--- config.mk ---
export PLATFORM = asap7
export DESIGN_NAME = mem_dma_flat
export DESIGN_NICKNAME = d
export VERILOG_FILES = /design/src/rtl/mem_dma_if.sv /design/src/rtl/mem_dma.sv /design/src/flat_wrapper.sv
export SDC_FILE = /design/constraint.sdc
export NUM_CORES = 1
export LEC_CHECK = 0
export BUFFER_PORTS_ARGS = -buffer_cell BUFx4_ASAP7_75t_R
export CORE_ASPECT_RATIO = 0.5
export CORE_MARGIN = 1
export CORE_UTILIZATION = 42
export CORNER = BC
export DETAILED_ROUTE_END_ITERATION = 16
export GPL_ROUTABILITY_DRIVEN = 0
export HOLD_SLACK_MARGIN = 15.0
export PLACE_DENSITY = 0.63
export SLEW_MARGIN = 40
export SYNTH_ARGS = -nofsm -noshare
export SYNTH_HDL_FRONTEND = slang
export SYNTH_SLANG_ARGS = --single-unit
--- constraint.sdc ---
# times in ps, capacitances in fF
create_clock -name clk -period 413 [get_ports clk]
set_input_delay 61.95 -clock clk [delete_from_list [all_inputs] [get_ports clk]]
set_output_delay 61.95 -clock clk [all_outputs]
set_load 5 [all_outputs]
--- src/rtl/mem_dma_if.sv ---
// mem_dma_if: bundles the job-control handshake and the data-memory bus of the
// mem_dma block-copy engine.
//   Job control : start, src_addr, dst_addr, count, size  (host -> engine)
//                 busy, done, err, sum                     (engine -> host)
//   Memory bus  : write_mem, read_mem, address, write_data (engine -> memory)
//                 out_mem                                  (memory -> engine)
// modport master is the engine's view, modport slave the host/memory view.
interface mem_dma_if #(
    parameter int LEN_W = 8
);
    logic             start;
    logic [31:0]      src_addr;
    logic [31:0]      dst_addr;
    logic [LEN_W-1:0] count;
    logic [1:0]       size;
    logic             busy;
    logic             done;
    logic             err;
    logic [31:0]      sum;
    logic [1:0]       write_mem;
    logic [2:0]       read_mem;
    logic [31:0]      address;
    logic [31:0]      write_data;
    logic [31:0]      out_mem;

    modport master (
        input  start, src_addr, dst_addr, count, size, out_mem,
        output busy, done, err, sum, write_mem, read_mem, address, write_data
    );

    modport slave (
        output start, src_addr, dst_addr, count, size, out_mem,
        input  busy, done, err, sum, write_mem, read_mem, address, write_data
    );
endinterface

--- src/rtl/mem_dma.sv ---
// mem_dma: block-copy engine acting as a second master of the data-memory port.
// A job copies `count` units of `size` (01 word, 10 half, 11 byte) from src_addr
// to dst_addr, one unit per READ/WRITE cycle pair, strictly ascending, and
// accumulates a modulo-2^32 sum of the zero-extended units.
// Ports:
//   clk  - rising-edge clock
//   rst  - asynchronous active-high reset
//   bus  - mem_dma_if.master: job control (start/src_addr/dst_addr/count/size in,
//          busy/done/err/sum out) and memory bus (write_mem/read_mem/address/
//          write_data out, out_mem in, combinational read data).
// The memory controls are registered: the FSM loads the values belonging to the
// state it is entering, so they are stable for the whole cycle in which the
// memory acts on them.
module mem_dma #(
    parameter int LEN_W = 8
) (
    input  logic      clk,
    input  logic      rst,
    mem_dma_if.master bus
);

    typedef enum logic [1:0] {
        IDLE  = 2'd0,
        READ  = 2'd1,
        WRITE = 2'd2,
        DONE  = 2'd3
    } state_t;

    // Pointer increment for a unit size code; the invalid code never reaches
    // READ/WRITE so its value is irrelevant.
    function automatic logic [31:0] unit_stride(input logic [1:0] sz);
        logic [31:0] st;
        case (sz)
            2'b01:   st = 32'd4;
            2'b10:   st = 32'd2;
            2'b11:   st = 32'd1;
            default: st = 32'd0;
        endcase
        return st;
    endfunction

    state_t           state_r;
    logic [31:0]      src_ptr_r;
    logic [31:0]      dst_ptr_r;
    logic [LEN_W-1:0] remaining_r;
    logic [1:0]       size_r;
    logic [31:0]      buffer_r;
    logic [31:0]      sum_r;
    logic             busy_r;
    logic             done_r;
    logic             err_r;
    logic [2:0]       read_mem_r;
    logic [1:0]       write_mem_r;
    logic [31:0]      address_r;
    logic [31:0]      write_data_r;

    logic [31:0]      stride_s;
    logic [31:0]      src_next_s;
    logic [31:0]      dst_next_s;
    logic             last_unit_s;

    // Next pointer values and end-of-job detection for the WRITE step.
    always_comb begin
        stride_s    = unit_stride(size_r);
        src_next_s  = src_ptr_r + stride_s;
        dst_next_s  = dst_ptr_r + stride_s;
        last_unit_s = (remaining_r == {{(LEN_W-1){1'b0}}, 1'b1});
    end

    // Copy FSM with registered status and memory-control outputs.
    always_ff @(posedge clk or posedge rst) begin
        if (rst) begin
            state_r      <= IDLE;
            src_ptr_r    <= 32'd0;
            dst_ptr_r    <= 32'd0;
            remaining_r  <= {LEN_W{1'b0}};
            size_r       <= 2'b00;
            buffer_r     <= 32'd0;
            sum_r        <= 32'd0;
            busy_r       <= 1'b0;
            done_r       <= 1'b0;
            err_r        <= 1'b0;
            read_mem_r   <= 3'b000;
            write_mem_r  <= 2'b00;
            address_r    <= 32'd0;
            write_data_r <= 32'd0;
        end else begin
            // done is a single-cycle pulse; only the transitions into DONE raise it
            done_r <= 1'b0;
            case (state_r)
                IDLE: begin
                    if (bus.start) begin
                        src_ptr_r   <= bus.src_addr;
                        dst_ptr_r   <= bus.dst_addr;
                        remaining_r <= bus.count;
                        size_r      <= bus.size;
                        sum_r       <= 32'd0;
                        busy_r      <= 1'b1;
                        if (bus.size == 2'b00) begin
                            err_r   <= 1'b1;
                            done_r  <= 1'b1;
                            state_r <= DONE;
                        end else if (bus.count == {LEN_W{1'b0}}) begin
                            err_r   <= 1'b0;
                            done_r  <= 1'b1;
                            state_r <= DONE;
                        end else begin
                            err_r      <= 1'b0;
                            address_r  <= bus.src_addr;
                            read_mem_r <= {1'b0, bus.size};
                            state_r    <= READ;
                        end
                    end else begin
                        state_r <= IDLE;
                    end
                end
                READ: begin
                    // out_mem is already zero-extended by the memory for half/byte
                    buffer_r     <= bus.out_mem;
                    write_data_r <= bus.out_mem;
                    address_r    <= dst_ptr_r;
                    write_mem_r  <= size_r;
                    read_mem_r   <= 3'b000;
                    state_r      <= WRITE;
                end
                WRITE: begin
                    src_ptr_r    <= src_next_s;
                    dst_ptr_r    <= dst_next_s;
                    remaining_r  <= remaining_r - {{(LEN_W-1){1'b0}}, 1'b1};
                    sum_r        <= sum_r + buffer_r;
                    write_mem_r  <= 2'b00;
                    write_data_r <= 32'd0;
                    if (last_unit_s) begin
                        address_r <= 32'd0;
                        done_r    <= 1'b1;
                        state_r   <= DONE;
                    end else begin
                        // next READ uses the advanced source pointer
                        address_r  <= src_next_s;
                        read_mem_r <= {1'b0, size_r};
                        state_r    <= READ;
                    end
                end
                DONE: begin
                    busy_r  <= 1'b0;
                    state_r <= IDLE;
                end
                default: begin
                    busy_r       <= 1'b0;
                    read_mem_r   <= 3'b000;
                    write_mem_r  <= 2'b00;
                    address_r    <= 32'd0;
                    write_data_r <= 32'd0;
                    state_r      <= IDLE;
                end
            endcase
        end
    end

    assign bus.busy       = busy_r;
    assign bus.done       = done_r;
    assign bus.err        = err_r;
    assign bus.sum        = sum_r;
    assign bus.read_mem   = read_mem_r;
    assign bus.write_mem  = write_mem_r;
    assign bus.address    = address_r;
    assign bus.write_data = write_data_r;

endmodule
--- src/flat_wrapper.sv ---
// flat-port wrapper written by rule: the top's interface ports become plain ports
module mem_dma_flat 
#(
    parameter int LEN_W = 8
)
  (clk, rst, bus_start, bus_src_addr, bus_dst_addr, bus_count, bus_size, bus_out_mem, bus_busy, bus_done, bus_err, bus_sum, bus_write_mem, bus_read_mem, bus_address, bus_write_data);
  mem_dma_if #(.LEN_W(LEN_W)) bus_i ();
  input  logic clk;
  input  logic rst;
  input wire logic [$bits(bus_i.start)-1:0] bus_start;
  input wire logic [$bits(bus_i.src_addr)-1:0] bus_src_addr;
  input wire logic [$bits(bus_i.dst_addr)-1:0] bus_dst_addr;
  input wire logic [$bits(bus_i.count)-1:0] bus_count;
  input wire logic [$bits(bus_i.size)-1:0] bus_size;
  input wire logic [$bits(bus_i.out_mem)-1:0] bus_out_mem;
  output wire logic [$bits(bus_i.busy)-1:0] bus_busy;
  output wire logic [$bits(bus_i.done)-1:0] bus_done;
  output wire logic [$bits(bus_i.err)-1:0] bus_err;
  output wire logic [$bits(bus_i.sum)-1:0] bus_sum;
  output wire logic [$bits(bus_i.write_mem)-1:0] bus_write_mem;
  output wire logic [$bits(bus_i.read_mem)-1:0] bus_read_mem;
  output wire logic [$bits(bus_i.address)-1:0] bus_address;
  output wire logic [$bits(bus_i.write_data)-1:0] bus_write_data;
  assign bus_i.start = bus_start;
  assign bus_i.src_addr = bus_src_addr;
  assign bus_i.dst_addr = bus_dst_addr;
  assign bus_i.count = bus_count;
  assign bus_i.size = bus_size;
  assign bus_i.out_mem = bus_out_mem;
  assign bus_busy = bus_i.busy;
  assign bus_done = bus_i.done;
  assign bus_err = bus_i.err;
  assign bus_sum = bus_i.sum;
  assign bus_write_mem = bus_i.write_mem;
  assign bus_read_mem = bus_i.read_mem;
  assign bus_address = bus_i.address;
  assign bus_write_data = bus_i.write_data;
  mem_dma #(.LEN_W(LEN_W)) u_core (.clk(clk), .rst(rst), .bus(bus_i));
endmodule
==> results of run 1 <==
report_power, final:
| group | internal, µW | switching (µW) |
|---|---|---|
| Sequential | 1330 | 486 |
| Clock | 320 | 274 |
| Combinational | 2220 | 2140 |
what timing repair did:
action / 4_1_cts / 5_1_grt
resized for setup: 0 / 0
setup endpoints to repair: 0 / 0
hold buffers: 2 / 4
setup buffers: 0 / 0
hold endpoints to repair: 2 / 13
worst max-delay path: stages (launching register included):
cell and delay, ps:
DFFASRHQNx1 59, INVx4 12, AO21x2 22, AO211x2 25, OR3x2 35, OR5x2 60, OR5x1 47, OR3x2 33
AND2x2 17, OA21x2 18, AOI221x1 10
layer usage:
metal	wire length, µm	up-vias	global-route usage, %	part of all wire [%]
M1	-	5800	-	-
M2	2010	9033	25.1	38
M3	2640	1040	22.6	50
M4	475	213	2.30	8.9
M5	197	0	2.09	3.7
M6	0	0	0	0
M7	0	-	0	0
state kept, by name (all words and copies together) (netlist names):
signal	cells
u_core.size_r	2
u_core.dst_ptr_r	32
u_core.bus.write_mem	2
u_core.buffer_r	32
u_core.state_r	2
u_core.bus.address	32
u_core.remaining_r	8
u_core.bus.done	1
u_core.bus.read_mem	2
u_core.bus.err	1
u_core.src_ptr_r	32
u_core.bus.write_data	32
u_core.bus.sum	32
u_core.bus.busy	1
stage by stage:
step	util, %	total power [µW]
floorplan	-	5400
global placement	48.9	6140
detailed placement	48.9	6150
CTS	50.0	6750
global route	50.3	6980
finish	50.3	6760
layout by cell type (no fill, tap or decap), drive strengths merged, types with 3 or more instances in the layout:
cell type  count
AND2          37
AND3          38
AND4           7
AO21         182
AO22           3
AO221         11
AO32          80
AOI21         10
AOI211         5
AOI22          7
AOI221         3
BUF          267
DFFASRHQN    211
INV          200
MAJ           40
NAND2        113
NAND3         11
NOR2          28
OA21         103
OA211         26
OA222          6
OAI21         69
OAI22          6
OR2           73
OR3           55
OR4            9
OR5            8
TIEHI        211
XNOR2         31
XOR2          45
worst paths after layout:
kind	slack [ps]	endpoint	from	depth (start not counted)
worst max register to register	54	u_core.src_ptr_r[30]	u_core.size_r[0]	10
worst max-delay path	54	u_core.src_ptr_r[30]	u_core.size_r[0]	10
max in group asynchronous	256	u_core.dst_ptr_r[27]	rst	5
worst min-delay path	17	u_core.dst_ptr_r[16]	bus_dst_addr[16]	3
min in group asynchronous	27	u_core.bus.write_data[18]	rst	3
worst min register to register	39	u_core.bus.busy	u_core.bus.busy	1
cell families (layout without fill, tap and decap cells):
logic type,count (synthesis),count (layout),share of synthesized area [%]
other,2,212,0.0428
buffers and inverters,300,467,7.92
adder cells (fa/ha/maj),41,41,2.67
flip-flops,211,211,39.1
AND/OR/NAND/NOR,382,382,17.2
AO/OA/AOI/OAI,516,516,27.1
XOR/XNOR,76,76,5.97
cell type report:
cell class | instances | area, µm² | share of cell area [%]
Clock buffer | 21 | 4.84 | 2.01
Inverter | 200 | 8.85 | 3.67
Multi-Input combinational cell | 1015 | 108 | 44.9
Sequential cell | 211 | 80.0 | 33.2
Tap cell | 143 | 4.17 | 1.73
Tie cell | 212 | 9.27 | 3.84
Timing Repair Buffer | 246 | 25.8 | 10.7
==> out/metrics.cfg, run 1 <==
[clock_network]
root_buffer=BUFx8
numCtsBuffers=13
h-tree-depth=1
tritoncts=done
clk_pin_slew_ps=15
clk_latency_ps=63
numClockSinks=211
clockBufferDepth=3

[sta]
whs_ps=17.5
rsz0062_at_grt=false
setup_viol=0
slew_viol_final=0
finalCritPeriodShare_pct=87.0
fin_crit_ps=359
max_freq_mhz=2780
max_slew_margin_pct=51.6
finClkSkew_ps=6.05
worstMarginPinSlew_ps=155
setup_slack_ps=53.6
setup_tns_ps=0
hold_viol=0

[place]
dpl-instance-area_um2=235
pre_cts_slack_ps=58.5
place.detailed.hpwl_mm=3.78
io_buffers=211
placed_cells=2016

[synth]
ys_seq_elements=211
synth.most_common_cell=DFFASRHQNx1
synthDominantCellAreaShare_pct=39.1
synthTopCellsByArea=DFFASRHQNx1 (39%), AO21x1 (7.7%), OA21x2 (5.1%), NAND2x1 (4.8%), AO32x1 (4.6%)
mappedNetlistArea_um2=204
yosys_warnings=1
ys_top_cells_by_count=DFFASRHQNx1 (211), INVx1 (199), AO21x1 (180)
synth-seq-area-share_pct=39.1
synth_cell_types=50
synth-main-ff-cell=DFFASRHQNx1
synthArstFlopShare_pct=100
postSynthCellCount=1528
synth_top_area_cell=DFFASRHQNx1
avgSynthCellArea_um2=0.134

[layout]
area_delta_synth_final_pct=18.0
drive_gt1_share_pct=33.9
fin_nets=2009
fillers=2604
fin_cells=2048
antenna_cells=0
finalInstanceArea_um2=241

[grt]
overflow=0
grt_pass1_wl_mm=8.00
grt_pass1_vias=14300
grt_max_degree=75
grt_use_total_pct=10.7

[detailed_routing]
finalWirelength_mm=5.32
routed_wire_length_per_instance_um=2.60
antenna_left=0
first_pass_iters=5
avgViaCountPerCell=7.85
num_vias=16100
remaining_drc_errors=0
drt_iter0_markers=413

[job]
maxCapViolCount=0

[floorplan]
die_area_um2=585
ios=213
num_rows=57
die_w_um=33.2
coreArea_um2=480
die_h_um=17.6
initial_core_util_pct=42.6

[critical_path]
critPathMaxFanout=13
crit_required_ps=460
cp-end-kind=register
crit_type=register to register
start_kind=register
arrival_ps=407

[pwr]
ir_drop_uv=7410
power_density_nw_per_um2=28000
p_leak_uw=0.129

[hold_path]
min_path_type=primary input to register

[status]
status=complete, no violations

Power figures use the tool's default switching activity.
==> inputs of run 2 (changes only) <==
REMOVE_ABC_BUFFERS = 1   (was unset)
==> run 2 against run 1 <==
  * Total power shrank 0.83%
  * Sequential share of layout area up 0.12 points
  * Clock power shrank 0.7%
  * Die area unchanged
  * Critical path type unchanged
  * Via count rose by 0.22%
  * First-iteration DRC count shrank 15%
  * Critical endpoint unchanged
  * Register-to-register slack about the same
  * Global-route usage is 0.37 points lower
  * Clock-buffer cell count shrank 4
  * Non-clock buffer count decreased by 3
==> out/metrics.cfg, run 2 (same netlist as run 1, synthesis figures left out) <==
[status]
status=complete, no violations

[detailed_routing]
antenna_left=0
finalWirelength_mm=5.17
remaining_drc_errors=0
drt_iter0_markers=352
first_pass_iters=4
m2Wirelength_mm=1.90
wl_m4_um=411
num_vias=16100
routed_wire_length_per_instance_um=2.53
avgViaCountPerCell=7.88
dr_wl_m3_mm=2.63

[sta]
setup_tns_ps=0
max_freq_mhz=2790
finalCritPeriodShare_pct=86.9
max_slew_margin_pct=43.5
rsz0062_at_grt=false
fin_crit_ps=359
hold_viol=0
slew_viol_final=0
worstMarginPinSlew_ps=181
setup_viol=0
finClkSkew_ps=6.02

[clock_network]
clk_pin_slew_ps=16
h-tree-depth=1
clk_latency_ps=64
post-cts-setup-buffers=0
tritoncts=done
clockBufferDepth=3
cts-hold-fix-buffers=1
cts_resized=0
numCtsBuffers=13
root_buffer=BUFx8
numClockSinks=211

[layout]
drive_gt1_share_pct=33.8
area_delta_synth_final_pct=17.5
fillers=2648
finalInstanceArea_um2=240
final_cell_mix=BUFx4 (211), DFFASRHQNx1 (211), TIEHIx1 (211)
antenna_cells=0
fin_nets=2006
fin_cells=2045

[place]
place.detailed.hpwl_mm=3.63
dpl-instance-area_um2=235
io_buffers=211
placed_cells=2014

[pwr]
p_int_uw=3830
power_frac_seq_pct=27.0
p_sw_uw=2880
pwr-share-clk_pct=8.8
power_frac_comb_pct=64.2
p_leak_uw=0.127
ir_drop_uv=10100
sw_frac_of_total_pct=42.9
power_density_nw_per_um2=27900

[floorplan]
initial_core_util_pct=42.6
die_w_um=33.2
coreArea_um2=480
die_area_um2=585
num_rows=57
die_h_um=17.6
ios=213

[grt]
grt_pass1_vias=14400
grt_pass1_wl_mm=7.77
grt_use_total_pct=10.4
grt_max_degree=94
overflow=0

[job]
maxCapViolCount=0

[critical_path]
crit_required_ps=459
critPathMaxFanout=13
arrival_ps=405
cp-end-kind=register
crit_type=register to register
start_kind=register

[hold_path]
min_path_type=primary input to register

## run 2: cell count changes in the layout (fill, tap and decap cells not counted), moves of 3 or more
cell	change
BUFx3	-7
BUFx6f	+5
INVx3	+4
BUFx16f	-3
## run 2: path summary, 6_finish.rpt
check	startpoint	endpoint	slack (ps)	cells after the start
max	u_core.size_r[0]	u_core.src_ptr_r[30]	54	10
min	bus_out_mem[6]	u_core.buffer_r[6]	18	2
max reg2reg	u_core.size_r[0]	u_core.src_ptr_r[30]	54	10
min reg2reg	u_core.bus.err	u_core.bus.err	38	1
max in group asynchronous	rst	u_core.dst_ptr_r[1]	285	3
min in group asynchronous	rst	u_core.bus.write_data[8]	36	2
## run 2: per-layer routing
metal	GRT usage (%)	up-vias	share of wire, %
M7	0	-	0
M6	0	0	0
M5	2.27	2	4.2
M4	1.87	220	8.0
M3	22.4	1000	51
M2	23.7	9106	37
M1	-	5794	-
## run 2: area by class of cell
cell class | count | area, µm² | area share (%)
multi-input cells | 1015 | 108 | 45.1
flip-flops and latches | 211 | 80.0 | 33.3
repair buffers | 243 | 24.8 | 10.3
tie cells | 212 | 9.27 | 3.86
inverters | 200 | 8.84 | 3.68
clock buffers | 17 | 4.45 | 1.85
well taps | 143 | 4.17 | 1.73
clock inverters | 4 | 0.539 | 0.224
## run 2: power by group through the flow
stage                     Combinational [µW]  Clock [µW]  Sequential, µW
final                                   4310         590            1810
after global routing                    4480         619            1840
after CTS                               4300         595            1810
after detailed placement                4290           0            1830
after global placement                  4270           0            1830
after floorplan                         3650           0            1830
## run 2: per-stage QoR
step / hold WS, ps / worst slack [ps] / util, % / power [µW]
after global placement: 37.9 / 66.1 / 48.9 / 6090
after CTS: 15.3 / 58.4 / 50.0 / 6700
final: 18.4 / 54.1 / 50.1 / 6710
after floorplan: 36.9 / -541 / - / 5480
after global routing: 15.0 / 48.5 / 50.1 / 6940
after detailed placement: 38.1 / 62.9 / 48.9 / 6120
## run 2: critical path: stages, from the launching register on
cell         delay (ps)
DFFASRHQNx1          60
INVx4                12
AO21x2               22
AO211x2              24
OR3x2                34
OR5x2                58
OR5x1                47
OR3x2                33
AND2x2               17
OA21x2               19
AOI221x1             11
==> inputs of run 3 (changes only) <==
CELL_PAD_IN_SITES_DETAIL_PLACEMENT = 2   (was unset)
CELL_PAD_IN_SITES_GLOBAL_PLACEMENT = 2   (was unset)
CORE_UTILIZATION = 35   (was 42)
PLACE_DENSITY = 0.76   (was 0.63)
==> run 3 against run 2 <==
  * Die area up 18%
  * Sequential share of layout area fell by 0.20 points
  * Register-to-register slack barely moved
  * Cell area up 0.62%
  * Sequential cell count is the same
  * Combinational power up 1%
  * Clock skew grew 1.3 ps
  * Worst hold slack got worse by 0.69 ps
  * Via count up 1.2%
  * Wire length increased by 13%
  * Total power is 0.81% higher
  * Largest cell class unchanged
==> out/metrics.cfg, run 3 (same netlist as run 1, synthesis figures left out) <==
[status]
status=complete, no violations

[sta]
finClkSkew_ps=7.32
fin_crit_ps=357
max_slew_margin_pct=44.1
slew_viol_final=0
rsz0062_at_grt=false
max_freq_mhz=2800
hold_viol=0
worstMarginPinSlew_ps=179
setup_viol=0
finalCritPeriodShare_pct=86.6

[clock_network]
root_buffer=BUFx8
cts_resized=0
post-cts-setup-buffers=0
tritoncts=done
h-tree-depth=1
clk_latency_ps=64
clk_pin_slew_ps=18
clockBufferDepth=3
numCtsBuffers=13
numClockSinks=211

[layout]
fin_nets=2023
fin_cells=2076
antenna_cells=0
fillers=3659
utilization_pct=41.7
area_delta_synth_final_pct=18.3
drive_gt1_share_pct=34.3
final_cell_mix=BUFx4 (211), DFFASRHQNx1 (211), TIEHIx1 (211)

[critical_path]
cpMostUsedCell=OR3x2
crit_path_max_incr_delay_ps=59
critPathMaxFanout=13
cp-end-kind=register
critPathSlowestCell=OR5x2
start_kind=register
crit_buf_inv=1
crit_required_ps=459
cp_top_family=simple AND/OR/NAND/NOR gates
arrival_ps=403
crit_chain=INVx4, AO21x2, AO211x2, OR3x2, OR5x2, OR5x1, OR3x2, AND2x2, OA21x2, AOI221x1
crit_type=register to register

[floorplan]
num_rows=63
ios=213
initial_core_util_pct=35.2
die_area_um2=691
die_w_um=36.2
coreArea_um2=581
die_h_um=19.1

[detailed_routing]
avgViaCountPerCell=7.86
antenna_left=0
dr_wl_m3_mm=3.06
num_vias=16300
routed_wire_length_per_instance_um=2.80
remaining_drc_errors=0
drt_iter0_markers=323
wl_m4_um=302
finalWirelength_mm=5.82
m2Wirelength_mm=2.26
first_pass_iters=4

[grt]
overflow=0
grt_use_total_pct=9.96
grt_pass1_wl_mm=8.77
grt_max_degree=75
grt_pass1_vias=15500

[pwr]
p_leak_uw=0.128
ir_drop_uv=9100
power_density_nw_per_um2=28000

[job]
maxCapViolCount=0

[place]
place.detailed.hpwl_mm=4.09
placed_cells=2030
io_buffers=211

[hold_path]
min_path_type=primary input to register

[run 3: cell types whose count changed in the layout (fill, tap and decap cells not counted)]
cell	before	now
INVx4	1	2
BUFx3	12	17
BUFx6f	10	6
BUFx12	2	1
BUFx2	11	27
INVx3	4	2
BUFx16f	10	11
[run 3: timing repair]
action	CTS	global route
hold buffers	20	5
hold endpoints to repair	20	5
endpoints found under the setup margin	0	0
[run 3: power by group]
part | leakage [µW] | internal [µW] | switching, µW
sequential | 0.0246 | 1330 | 491
combinational | 0.0988 | 2210 | 2150
clock | 0.00439 | 292 | 290
total | 0.128 | 3830 | 2930
[run 3: path summary, 6_finish.rpt]
kind	endpoint	slack (ps)	cells past startpoint	from
worst max-delay path	u_core.src_ptr_r[30]	56	10	u_core.size_r[0]
worst min-delay path	u_core.buffer_r[21]	18	2	bus_out_mem[21]
worst max register to register	u_core.src_ptr_r[30]	56	10	u_core.size_r[0]
worst min register to register	u_core.bus.busy	39	1	u_core.bus.busy
max in group asynchronous	u_core.bus.sum[20]	292	3	rst
min in group asynchronous	u_core.dst_ptr_r[24]	26	2	rst
[run 3: through the flow]
stage               cell area, µm²  hold WS (ps)  power, µW  setup WS [ps]  TNS (ps)
finish                         242          17.7       6760           55.5         0
global route                   242          15.0       7010           47.9         0
CTS                            241          15.1       6770           58.0         0
detailed placement             235          38.7       6180           59.3         0
global placement               235          38.0       6140           63.1         0
floorplan                      206          36.9       5480           -541    -70186
[run 3: cell type report]
class	count	area (µm²)	area share, %
clock buffers	17	4.29	1.77
repair buffers	260	26.0	10.8
well taps	158	4.61	1.90
multi-input cells	1015	108	44.8
tie cells	212	9.27	3.83
inverters	200	8.84	3.65
flip-flops and latches	211	80.0	33.1
clock inverters	3	0.481	0.199
[run 3: per-layer routing]
layer,vias up,global-route usage [%]
M5,2,1.89
M7,-,0
M1,5827,-
M4,222,1.40
M2,9542,22.7
M6,2,0
M3,724,22.1
